**src/rtl/run_control.sv**
```systemverilog
// Run/halt/single-step controller: debounces the stop and step buttons and
// issues a divided cpu_en tick to the datapath while running or stepping.
//
// state | meaning
// ------+----------------------------------------------------------
// RUN   | 00: free running, cpu_en on every divider tick
// HALT  | 01: stopped, waiting for a stop (resume) or step press
// STEP  | 10: issue one cpu_en on the next tick, then back to HALT
module run_control #(
  parameter int DB_CYCLES = 4,
  parameter int FAST_DIV  = 2,
  parameter int SLOW_DIV  = 8
) (
  input  logic       clk,
  input  logic       RST,
  input  logic       stop_button,
  input  logic       step_button,
  input  logic       Fre_Choice,
  output logic       cpu_en,
  output logic       running,
  output logic       stop_evt,
  output logic [1:0] state
);

  localparam logic [1:0] S_RUN  = 2'b00;
  localparam logic [1:0] S_HALT = 2'b01;
  localparam logic [1:0] S_STEP = 2'b10;

  localparam int DIV_MAX = (SLOW_DIV > FAST_DIV) ? SLOW_DIV : FAST_DIV;
  localparam int CW      = (DIV_MAX > 1) ? $clog2(DIV_MAX) : 1;
  localparam int DBW     = $clog2(DB_CYCLES + 1);

  localparam logic [CW-1:0]  FAST_LAST = CW'(FAST_DIV - 1);
  localparam logic [CW-1:0]  SLOW_LAST = CW'(SLOW_DIV - 1);
  localparam logic [DBW-1:0] DB_LAST   = DBW'(DB_CYCLES - 1);

  // Bit 0 carries the stop button, bit 1 the step button.
  logic [1:0]     btn_raw, sync1, sync2, stable, stable_d, press;
  logic [DBW-1:0] db_cnt [2];
  logic           stop_press, step_press;

  assign btn_raw    = {step_button, stop_button};
  assign stop_press = press[0];
  assign step_press = press[1];

  always_ff @(posedge clk or posedge RST) begin
    if (RST) begin
      sync1    <= '0;
      sync2    <= '0;
      stable   <= '0;
      stable_d <= '0;
      press    <= '0;
      for (int i = 0; i < 2; i++) db_cnt[i] <= '0;
    end else begin
      sync1    <= btn_raw;
      sync2    <= sync1;
      stable_d <= stable;
      press    <= stable & ~stable_d;
      for (int i = 0; i < 2; i++) begin
        if (sync2[i] == stable[i]) begin
          db_cnt[i] <= '0;
        end else if (db_cnt[i] == DB_LAST) begin
          db_cnt[i] <= '0;
          stable[i] <= ~stable[i];
        end else begin
          db_cnt[i] <= db_cnt[i] + 1'b1;
        end
      end
    end
  end

  // A change of the registered rate select restarts the divider without a tick.
  logic          fre_q, fre_q_d, fre_change, tick;
  logic [CW-1:0] div_cnt, div_last;

  assign div_last   = fre_q ? SLOW_LAST : FAST_LAST;
  assign fre_change = fre_q ^ fre_q_d;
  assign tick       = !fre_change && (div_cnt == div_last);

  always_ff @(posedge clk or posedge RST) begin
    if (RST) begin
      fre_q   <= 1'b0;
      fre_q_d <= 1'b0;
      div_cnt <= '0;
    end else begin
      fre_q   <= Fre_Choice;
      fre_q_d <= fre_q;
      if (fre_change || tick) div_cnt <= '0;
      else                    div_cnt <= div_cnt + 1'b1;
    end
  end

  logic [1:0] state_next;
  logic       cpu_en_d, stop_evt_d;

  always_ff @(posedge clk or posedge RST) begin
    if (RST) state <= S_RUN;
    else     state <= state_next;
  end

  always_comb begin
    state_next = state;
    case (state)
      S_RUN:   if (stop_press) state_next = S_HALT;
      S_HALT: begin
        if (stop_press)      state_next = S_RUN;
        else if (step_press) state_next = S_STEP;
      end
      S_STEP:  if (tick) state_next = S_HALT;
      default: state_next = S_RUN;
    endcase
  end

  always_comb begin
    running    = (state == S_RUN);
    cpu_en_d   = tick && ((state == S_RUN) || (state == S_STEP));
    stop_evt_d = (state == S_RUN) && (state_next == S_HALT);
  end

  always_ff @(posedge clk or posedge RST) begin
    if (RST) begin
      cpu_en   <= 1'b0;
      stop_evt <= 1'b0;
    end else begin
      cpu_en   <= cpu_en_d;
      stop_evt <= stop_evt_d;
    end
  end

endmodule

```
**config.mk**
```make
export PLATFORM = asap7
export DESIGN_NAME = run_control
export DESIGN_NICKNAME = d
export VERILOG_FILES = /design/src/rtl/run_control.sv
export SDC_FILE = /design/constraint.sdc
export NUM_CORES = 1
export LEC_CHECK = 0
export BUFFER_PORTS_ARGS = -buffer_cell BUFx2_ASAP7_75t_R
export CAP_MARGIN = 20
export CORE_MARGIN = 1.2
export CORE_UTILIZATION = 30
export CORNER = BC
export DETAILED_ROUTE_END_ITERATION = 12
export GPL_ROUTABILITY_DRIVEN = 0
export SYNTH_ARGS = -nofsm -noshare
export SYNTH_HDL_FRONTEND = slang
export SYNTH_SLANG_ARGS = --single-unit
```
**constraint.sdc**
```tcl
# times in ps, capacitances in fF
create_clock -name clk -period 280 [get_ports clk]
set_clock_uncertainty 5 [all_clocks]
set_input_delay 70 -clock clk [delete_from_list [all_inputs] [get_ports clk]]
set_output_delay 70 -clock clk [all_outputs]
set_load 2 [all_outputs]
```
==> results of run 1 <==
[cells in the mapped netlist]
library cell	count
DFFASRHQNx1	25
INVx1	14
AND2x2	11
AND3x1	4
NAND2x1	4
XOR2x2	4
OAI21x1	3
AND2x4	2
AOI21x1	2
NOR2x1	2
OA211x2	2
AO21x2	1
AO22x2	1
AO32x1	1
AOI221x1	1
INVx2	1
OR2x2	1
OR3x1	1
OR3x4	1
OR4x1	1
TIEHIx1	1
XNOR2x1	1
[cell type report]
class	instances	area share, %
tie	25	5.95
multi-input combinational	43	25.8
tap	50	7.93
inverter	15	3.65
clock buffer	4	1.59
sequential	25	51.5
timing repair buffer	9	3.57
[flip-flops by register name, summed over array words and instances, names as in the netlist]
signal,cells
sync1,2
cpu_en,1
div_cnt,3
state,2
sync2,2
fre_q,1
db_cnt,6
stable_d,2
fre_q_d,1
stop_evt,1
press,2
stable,2
[metal layers]
metal  part of all wire (%)  GRT usage [%]  vias up
M3                       50           5.91       28
M4                      6.7           1.75        3
M7                        0              0        -
M2                       41           6.20      474
M1                        -              -      308
M6                        0              0        0
M5                      1.5          0.622        0
[worst paths after layout]
| check | startpoint | end | slack (ps) | depth (start not counted) |
|---|---|---|---|---|
| max reg2reg | div_cnt[2] | cpu_en | 140 | 3 |
| max | state[0] | running | 77 | 2 |
| min in group asynchronous | RST | sync2[0] | 63 | 2 |
| min reg2reg | sync1[1] | sync2[1] | 27 | 1 |
| max in group asynchronous | RST | cpu_en | 183 | 2 |
| min | stop_button | sync1[0] | 25 | 1 |
[power by group through the flow]
| stage | registers, mW | logic [mW] | clock network (mW) |
|---|---|---|---|
| 6_report | 0.195 | 0.132 | 0.0578 |
| 5_1_grt | 0.198 | 0.139 | 0.0625 |
| 4_1_cts | 0.195 | 0.133 | 0.0593 |
| 3_5_place_dp | 0.199 | 0.132 | 0 |
| 3_3_place_gp | 0.198 | 0.130 | 0 |
| 2_1_floorplan | 0.195 | 0.112 | 0 |
[through the flow]
stage / cells / area [um2] / hold slack, ps / total power, mW
finish: 171 / 18.4 / 24.6 / 0.385
global route: 171 / 18.4 / 21.8 / 0.400
CTS: 171 / 18.4 / 24.0 / 0.388
detailed placement: 167 / 18.1 / 26.2 / 0.332
global placement: 167 / 18.1 / 26.1 / 0.327
floorplan: 108 / 16.0 / 25.8 / 0.307
[kinds of logic (layout without fill, tap and decap cells)]
logic type,count (synthesis),count (layout),share of synthesized area (%)
xor gates and xnor gates,5,5,5.47
AOI/OAI and AO/OA,11,11,9.28
and+or+nand+nor,27,27,17.0
buffers and inverters,15,28,4.49
DFF,25,25,63.5
other,1,25,0.293
==> summary.md, run 1 <==
| Metric | Value |
|---|---|
| Outcome | completed |
| Setup TNS | 0 ps |
| Nets | ~130 |
| Post_cts resized | 0 |
| First-pass DRT Iterations | 2 |
| M3 WL | between 90 and 100 um |
| Cell area power density | about 21000 mW/mm2 |
| Worst path top cell family by delay | flip-flops |
| Hold_buf cts | 0 |
| Layout Utilization | about two fifths |
| Largest stage delay, worst path | ~55 ps |
| Largest net degree at the start of global routing | 26 |
| Worst path required time | around 210 ps |
| Max cap viols | 0 |
| Synth unique cells | 22 |
| Total Routed Length | around 200 um |
| Layout area overhead | 23.1% |
| Postcts setup bufs | 0 |
| Synth Register Bits | 25 |
| Sw frac | between 30% and 40% |
| Clock power frac | around 15% |
| M2 wire length | ~80 um |
| Cts bufs inserted | 3 |
| Crit path max-delay cell type | DFFASRHQNx1 |
| Vias in the first global route | a little over 800 |
| Worst slew margin | between 50% and 60% |
| Worst Tran Pin Value | 149 ps |
| WL/cell | 1.14 um |
| Clock transition at path regs | around 29 ps |
| Maximum achievable frequency | between 4000 and 5000 MHz |
| DR iter-0 viols | 23 |
| Synth top area cells | DFFASRHQNx1 63%, AND2x2 6.4%, XOR2x2 4.3% |
| Clk root buf | BUFx2 |
| Internal power | 0.258 mW |
| Synth Warn # | 1 |
| Pleak | 7.65 nW |
| Area of the multi-input gates | between 4 and 5 um2 |
| Worst path buffer plus inverter count | 1 |
| Antenna diodes | 0 |
| Clock Latency Late Sink | 36 ps |
| Cell area after synthesis | 14.9 um2 |
| Sink Count | 25 |
| Flop pwr share | between 50% and 60% |
| Final Hold Vio Count | 0 |
| Post-DP HPWL | approximately 150 um |
| Sw power | 0.126 mW |
| PortBufs | 9 |
| Post-synth top area share | between 60% and 70% |
| CTS tree | built |
| Crit end category | primary output |
| Mapped Avg Cell Area | between 0.15 and 0.2 um2 |
| Routed M4 length | approximately 13 um |
| Area leader, netlist | DFFASRHQNx1 |
| FP Rows | 25 |
| Fin. max-slew vios | 0 |
| Post-route DRC | 0 |
| Die Width | roughly 9.5 um |
| Fin crit share | slightly above 70% |
| CP Cell Sequence | AND2x4 -> BUFx2 |
| Post-detailed-route via-to-cell ratio | between 4 and 5 |
| First-pass GRT wire length | approximately 340 um |
| CP Class | register to primary output |
| Tmin final | slightly above 200 ps |
| Mapped Cells | 84 |
| Critical path startpoint category | register |
| Seq/Total Area, Yosys | 63.5% |
| Final WS setup | 77.3 ps |
| Core box area | around 47 um2 |
| Clock Path Buffers | 2 |
| Overall Global Routing Usage | 2.97% |
| CP arrival | 128 ps |
| Gr ovfl total | 0 |
| Setup WS pre-CTS | between 100 and 150 ps |
| Critical path peak fanout | 4 |
| Worst VDD drop | between 4000 and 5000 uV |
| # fillers | between 200 and 250 |
| RSZ-0062 raised after global routing | false |
| Commonest non-fill, non-tap cells in the layout | 25 x DFFASRHQNx1, 25 x TIEHIx1, 14 x INVx1 |
| Starting Density | a little under a third |
| Die area | a little under 90 um2 |
| Die height | 9.45 um |
| H-Tree Depth | 1 |
| Setup Viol. Count Final | 0 |
| Routed Antenna Nets | 0 |
| Layout cell share with drive strength beyond 1 | a little under a third |
| Comb pwr share | about a third |
| # IOs | 10 |
| Register area | around 9.5 um2 |
| Routed vias | approximately 810 |
| Worst hold path type | input port to register |
Note: power is estimated with default switching activity, not from simulation.
==> inputs of run 2 (changes only) <==
--- a/config.mk
+++ b/config.mk
@@ -5,6 +5,7 @@
 export SDC_FILE = /design/constraint.sdc
 export NUM_CORES = 1
 export LEC_CHECK = 0
+export ABC_AREA = 1
 export BUFFER_PORTS_ARGS = -buffer_cell BUFx2_ASAP7_75t_R
 export CAP_MARGIN = 20
 export CORE_MARGIN = 1.2
==> constraint.sdc (replaced) <==
# times in ps, capacitances in fF
create_clock -name clk -period 190 [get_ports clk]
set_clock_uncertainty 5 [all_clocks]
set_input_delay 47.5 -clock clk [delete_from_list [all_inputs] [get_ports clk]]
set_output_delay 47.5 -clock clk [all_outputs]
set_load 2 [all_outputs]
==> run 2 against run 1 <==
Sequential share of layout area is 3.1 points lower. Clock-buffer cell count stayed put. Combinational power is 46% higher. Area after synthesis is 6.1% higher. Utilization is 0.32 points lower. Critical path depth stayed put. Critical endpoint is now state[0].
==> summary.md, run 2 <==
| Metric | Value |
|---|---|
| Outcome | completed |
| Antenna diodes | 0 |
| Fin crit share | 95.4% |
| Post-detailed-route via-to-cell ratio | around 4.4 |
| # fillers | ~250 |
| Hold depth | 2 |
| Synth Warn # | 1 |
| Post-synth top area share | between 50% and 60% |
| First-pass GRT wire length | about 330 um |
| Die height | between 9 and 10 um |
| Sw frac | a little over a third |
| M2 wire length | roughly 75 um |
| Routed M4 length | around 14 um |
| Critical path peak fanout | 4 |
| Mapped Avg Cell Area | 0.170 um2 |
| M3 WL | roughly 92 um |
| Clock Latency Late Sink | about 36 ps |
| Most common library cells after synthesis | 25 x DFFASRHQNx1, 15 x INVx1, 9 x NAND2x1 |
| Die Width | 9.67 um |
| Total Routed Length | ~190 um |
| Most common flop cell mapped by yosys | DFFASRHQNx1 |
| Synth top area cells | DFFASRHQNx1 60%, NAND2x1 5.0%, NOR2x1 4.4% |
| Gr ovfl total | 0 |
| Seq/Total Area, Yosys | approximately three fifths |
| Routed vias | approximately 820 |
| Starting Density | a little under a third |
| Worst hold path type | input port to register |
| Mapped Cells | 93 |
| PortBufs | 9 |
| Largest register FFs | 6 |
| Worst VDD drop | between 4000 and 5000 uV |
| Die area | around 93 um2 |
| FP Rows | 26 |
| Nets | 140 |
| Ys async rst share | between 90% and 100% |
| Hold Slack | 14.2 ps |
| Clock transition at path regs | 29 ps |
| Worst path required time | 138 ps |
| Critical R2R Launch | fre_q |
| Layout area overhead | 23.4% |
| Comb pwr share | about a third |
| Fin. max-slew vios | 0 |
| Core box area | ~50 um2 |
| Critical Path Source | state[0] |
| Layout cell share with drive strength beyond 1 | 24.6% |
| Cell area power density | approximately 28000 mW/mm2 |
| Largest net degree at the start of global routing | 26 |
| First-pass DRT Iterations | 2 |
| Sw power | ~0.19 mW |
| Final Instance Area | just under 20 um2 |
| # IOs | 10 |
| CP Class | register to primary output |
| Pleak | roughly 8 nW |
| DR iter-0 viols | 9 |
| Worst slew margin | 79.0% |
| Cts bufs inserted | 3 |
| Clk root buf | BUFx2 |
| RSZ-0062 raised after global routing | false |
| Tmin final | about 180 ps |
| Flop pwr share | roughly half |
| Clock power frac | 15.4% |
| Maximum achievable frequency | about 5500 MHz |
| Biggest regs | db_cnt x6, div_cnt x3 |
| Setup TNS | 0 ps |
| Post_cts resized | 0 |
| WL/cell | slightly above 1 um |
| Sink Count | 25 |
| Layout Utilization | 38.8% |
| Hold path endpoint | sync1[1] |
| Max cap viols | 0 |
| Most common cell in the netlist | DFFASRHQNx1 |
| Post-route DRC | 0 |
| Worst Tran Pin Value | between 60 and 70 ps |
| Commonest non-fill, non-tap cells in the layout | 25 x DFFASRHQNx1, 25 x TIEHIx1, 16 x BUFx2 |
| Synth unique cells | 20 |
| Overall Global Routing Usage | under 10% |
| Final Hold Vio Count | 0 |
| Hold_sp | step_button |
| Cell area after synthesis | approximately 16 um2 |
| Internal power | around 0.36 mW |
| Critical path startpoint category | register |
| Setup Viol. Count Final | 0 |
| R2r setup slk | between 30 and 40 ps |
| H-Tree Depth | 1 |
| Cell count of the worst reg-to-reg path | 4 |
| Top reg by flops | db_cnt |
| Routed Antenna Nets | 0 |
| Crit end category | primary output |
| CP arrival | 129 ps |
| Clock Path Buffers | 2 |
| FF-to-FF End | state[0] |
| Post-DP HPWL | around 140 um |
| Synth Register Bits | 25 |
| Vias in the first global route | 775 |
| Area leader, netlist | DFFASRHQNx1 |
| Post-DP Area | 18.9 um2 |
| CTS tree | built |
run 2: changes by cell type after synthesis, sizes merged, moves of 2 or more:
cell / before / now
AND2: 13 / 5
BUF: 0 / 2
OR3: 2 / 0
OA211: 2 / 0
NAND2: 4 / 10
NOR2: 2 / 10
AND3: 4 / 6
OR4: 1 / 3
OAI21: 3 / 5
run 2: metal layers:
layer,vias to the layer above,GRT usage [%],part of all wire (%)
M4,4,1.08,7.4
M2,458,5.49,40
M6,0,0,0
M5,0,1.55,3.2
M1,335,-,-
M7,-,0,0
M3,27,5.56,49
run 2: cell type report:
class / instances / area (um2) / share of cell area [%]
inverter: 15 / 0.656 / 3.36
sequential: 25 / 9.48 / 48.5
multi-input combinational: 50 / 5.38 / 27.5
clock buffer: 4 / 0.292 / 1.49
tie: 25 / 1.09 / 5.59
tap: 52 / 1.52 / 7.76
timing repair buffer: 15 / 1.14 / 5.82
run 2: cells by family (layout without fill, tap and decap cells):
group,Yosys count,after routing,share of synthesized area (%)
buffers and inverters,17,34,5.98
AND/OR/NAND/NOR,38,38,23.3
AO/OA/AOI/OAI,6,6,4.42
flip-flops,25,25,59.8
XOR/XNOR,6,6,6.26
other,1,25,0.276
run 2: how the worst max path moves through the flow:
stage                 end  slack, ps  cells after the start
2_1_floorplan  div_cnt[1]         58                      5
3_3_place_gp     state[0]         41                      4
3_5_place_dp     state[0]         40                      4
4_1_cts          state[0]        0.4                      2
5_1_grt          state[0]          3                      2
6_report         state[0]          9                      2
run 2: power groups by stage:
| stage | clock network, mW | registers (mW) | logic, mW |
|---|---|---|---|
| floorplan | 0 | 0.272 | 0.164 |
| global placement | 0 | 0.280 | 0.179 |
| detailed placement | 0 | 0.281 | 0.181 |
| CTS | 0.0894 | 0.276 | 0.182 |
| global route | 0.0941 | 0.278 | 0.204 |
| finish | 0.0847 | 0.273 | 0.193 |
run 2: stage by stage:
| stage | cells | power [mW] | setup slack (ps) |
|---|---|---|---|
| after floorplan | 117 | 0.436 | 58.3 |
| after global placement | 177 | 0.459 | 41.1 |
| after detailed placement | 177 | 0.462 | 39.7 |
| after CTS | 181 | 0.547 | 0.437 |
| after global routing | 186 | 0.576 | 2.55 |
| final | 186 | 0.551 | 8.70 |
run 2: critical path, cell delays in order (launching register included):
cell	delay, ps
DFFASRHQNx1	53
INVx1	20
BUFx2	20
run 2: repair_timing:
| action | 4_1_cts | 5_1_grt |
|---|---|---|
| setup endpoints to repair | 0 | 1 |
| endpoints found under the hold margin | 0 | 3 |
| setup buffers | 0 | 2 |
| hold buffers | 0 | 3 |
==> inputs of run 3 (changes only) <==
--- a/config.mk
+++ b/config.mk
@@ -11,8 +11,11 @@
 export CORE_MARGIN = 1.2
 export CORE_UTILIZATION = 30
 export CORNER = BC
+export CTS_BUF_LIST = BUFx4_ASAP7_75t_R
 export DETAILED_ROUTE_END_ITERATION = 12
 export GPL_ROUTABILITY_DRIVEN = 0
+export SKIP_LAST_GASP = 1
 export SYNTH_ARGS = -nofsm -noshare
 export SYNTH_HDL_FRONTEND = slang
 export SYNTH_SLANG_ARGS = --single-unit
+export TNS_END_PERCENT = 1
==> run 3 against run 2 <==
Hold slack worse by 3.1 ps. Non-clock buffer count down 1. Critical path depth unchanged. Worst setup slack better by 1.8 ps. Sequential power about the same. Die area unchanged. Clock power up 28%. Cell count down 0.54%. Register-to-register slack about the same. Maximum frequency up 0.99%. Sequential share of layout area down 0.072 points. Total power up 3.4%. Largest cell class unchanged. Largest power group unchanged. Highest routed layer unchanged.
==> summary.md, run 3 (synthesized netlist as in run 2, its figures left out) <==
| Metric | Value |
|---|---|
| Crit end category | primary output |
| Setup Viol. Count Final | 0 |
| Post-detailed-route via-to-cell ratio | around 4.5 |
| Worst VDD drop | roughly 4400 uV |
| Layout Utilization | between 30% and 40% |
| Pleak | 7.99 nW |
| Routed Antenna Nets | 0 |
| Worst Tran Pin Value | about 67 ps |
| Final Hold Vio Count | 0 |
| Final WS setup | ~10 ps |
| Core box area | slightly above 50 um2 |
| CP Class | register to primary output |
| Fin crit share | a little over nine tenths |
| Routed M4 length | roughly 14 um |
| Die height | 9.67 um |
| M3 GRT Util | roughly 5.6% |
| Post-route DRC | 0 |
| First-pass DRT Iterations | 2 |
| Worst path buffer plus inverter count | 2 |
| Largest net degree at the start of global routing | 26 |
| Hold Slack | ~11 ps |
| Die Width | about 9.7 um |
| Crit path max-delay cell type | DFFASRHQNx1 |
| M2 wire length | about 74 um |
| Largest stage delay, worst path | 51 ps |
| Worst path required time | 138 ps |
| Commonest non-fill, non-tap cells in the layout | 25 x DFFASRHQNx1, 25 x TIEHIx1, 15 x INVx1 |
| M3 WL | ~91 um |
| Layout cell share with drive strength beyond 1 | 24.1% |
| Routed vias | about 830 |
| Biggest regs | db_cnt x6, div_cnt x3 |
| RSZ-0062 raised after global routing | false |
| Cell area power density | ~29000 mW/mm2 |
| Sink Count | 25 |
| Clock transition at path regs | approximately 19 ps |
| CP arrival | 127 ps |
| Clock Path Buffers | 2 |
| PortBufs | 9 |
| WL/cell | approximately 1 um |
| Critical path peak fanout | 4 |
| Critical path startpoint category | register |
| Top reg by flops | db_cnt |
| Post_cts resized | 0 |
| Gr ovfl total | 0 |
| Die area | 93.5 um2 |
| Cts bufs inserted | 3 |
| FP Rows | 26 |
| Overall Global Routing Usage | under 10% |
| CP Cell Sequence | INVx1 -> BUFx2 |
| GR peak layer | M2 |
| Antenna diodes | 0 |
| H-Tree Depth | 1 |
| CTS tree | built |
| Layout area overhead | 23.6% |
| Worst hold path type | input port to register |
| Vias in the first global route | 793 |
| Worst path top cell family by delay | flip-flops |
| Clock Latency Late Sink | about 40 ps |
| DR iter-0 viols | 22 |
| M2 Use GR | around 5.7% |
| Largest register FFs | 6 |
| First-pass GRT wire length | approximately 340 um |
| Setup WS pre-CTS | between 30 and 40 ps |
| Max cap viols | 0 |
| Maximum achievable frequency | roughly 5600 MHz |
| Total Routed Length | around 190 um |
| Clk root buf | BUFx4 |
| GR Util M4 | roughly 1.1% |
| Fin. max-slew vios | 0 |
| Worst slew margin | a little under 80% |
| Starting Density | a little under a third |
| Outcome | completed |
| Nets | 139 |
| # IOs | 10 |
| Tmin final | ~180 ps |
| Post-DP HPWL | 143 um |
| Setup TNS | 0 ps |
-- run 3: cell types whose count changed in the layout (fill, tap and decap cells not counted), sizes merged --
| cell | before | now |
|---|---|---|
| BUF | 19 | 18 |
-- run 3: where the power goes --
part           total [mW]  switching, mW  internal (mW)
Clock               0.108         0.0578         0.0506
Sequential          0.273         0.0427          0.230
Combinational       0.188         0.0940         0.0945
-- run 3: cell type report --
class / count / area (um2)
timing repair buffer: 14 / 1.05
tie: 25 / 1.09
clock buffer: 4 / 0.408
multi-input combinational: 50 / 5.38
fill: 250 / 30.8
sequential: 25 / 9.48
inverter: 15 / 0.656
tap: 52 / 1.52
-- run 3: metal layers --
metal  up-vias  share of wire (%)
M1         333                  -
M2         469                 39
M3          26                 48
M4           6                7.4
M5           0                3.7
M6           0                  0
M7           -                  0
-- run 3: what timing repair did --
item | 4_1_cts | 5_1_grt
setup endpoints to repair | 1 | 0
setup buffers | 1 | 0
hold buffers | 3 | 0
endpoints found under the hold margin | 3 | 0
-- run 3: path summary, 6_finish.rpt --
check / start / to / slack [ps] / cells past startpoint
min in group asynchronous: RST / db_cnt[0] / 22 / 3
hold reg to reg: sync1[1] / sync2[1] / 26 / 1
hold / removal: Fre_Choice / fre_q / 11 / 2
setup reg to reg: fre_q / state[0] / 38 / 4
max in group asynchronous: RST / div_cnt[1] / 143 / 3
setup / recovery: state[1] / state[1] / 10 / 2
-- run 3: metrics by stage --
stage          instances  total power, mW  area (um2)
6_report             185            0.570        19.6
3_3_place_gp         177            0.459        18.9
3_5_place_dp         177            0.462        18.9
5_1_grt              185            0.594        19.6
2_1_floorplan        117            0.436        16.9
4_1_cts              185            0.576        19.6
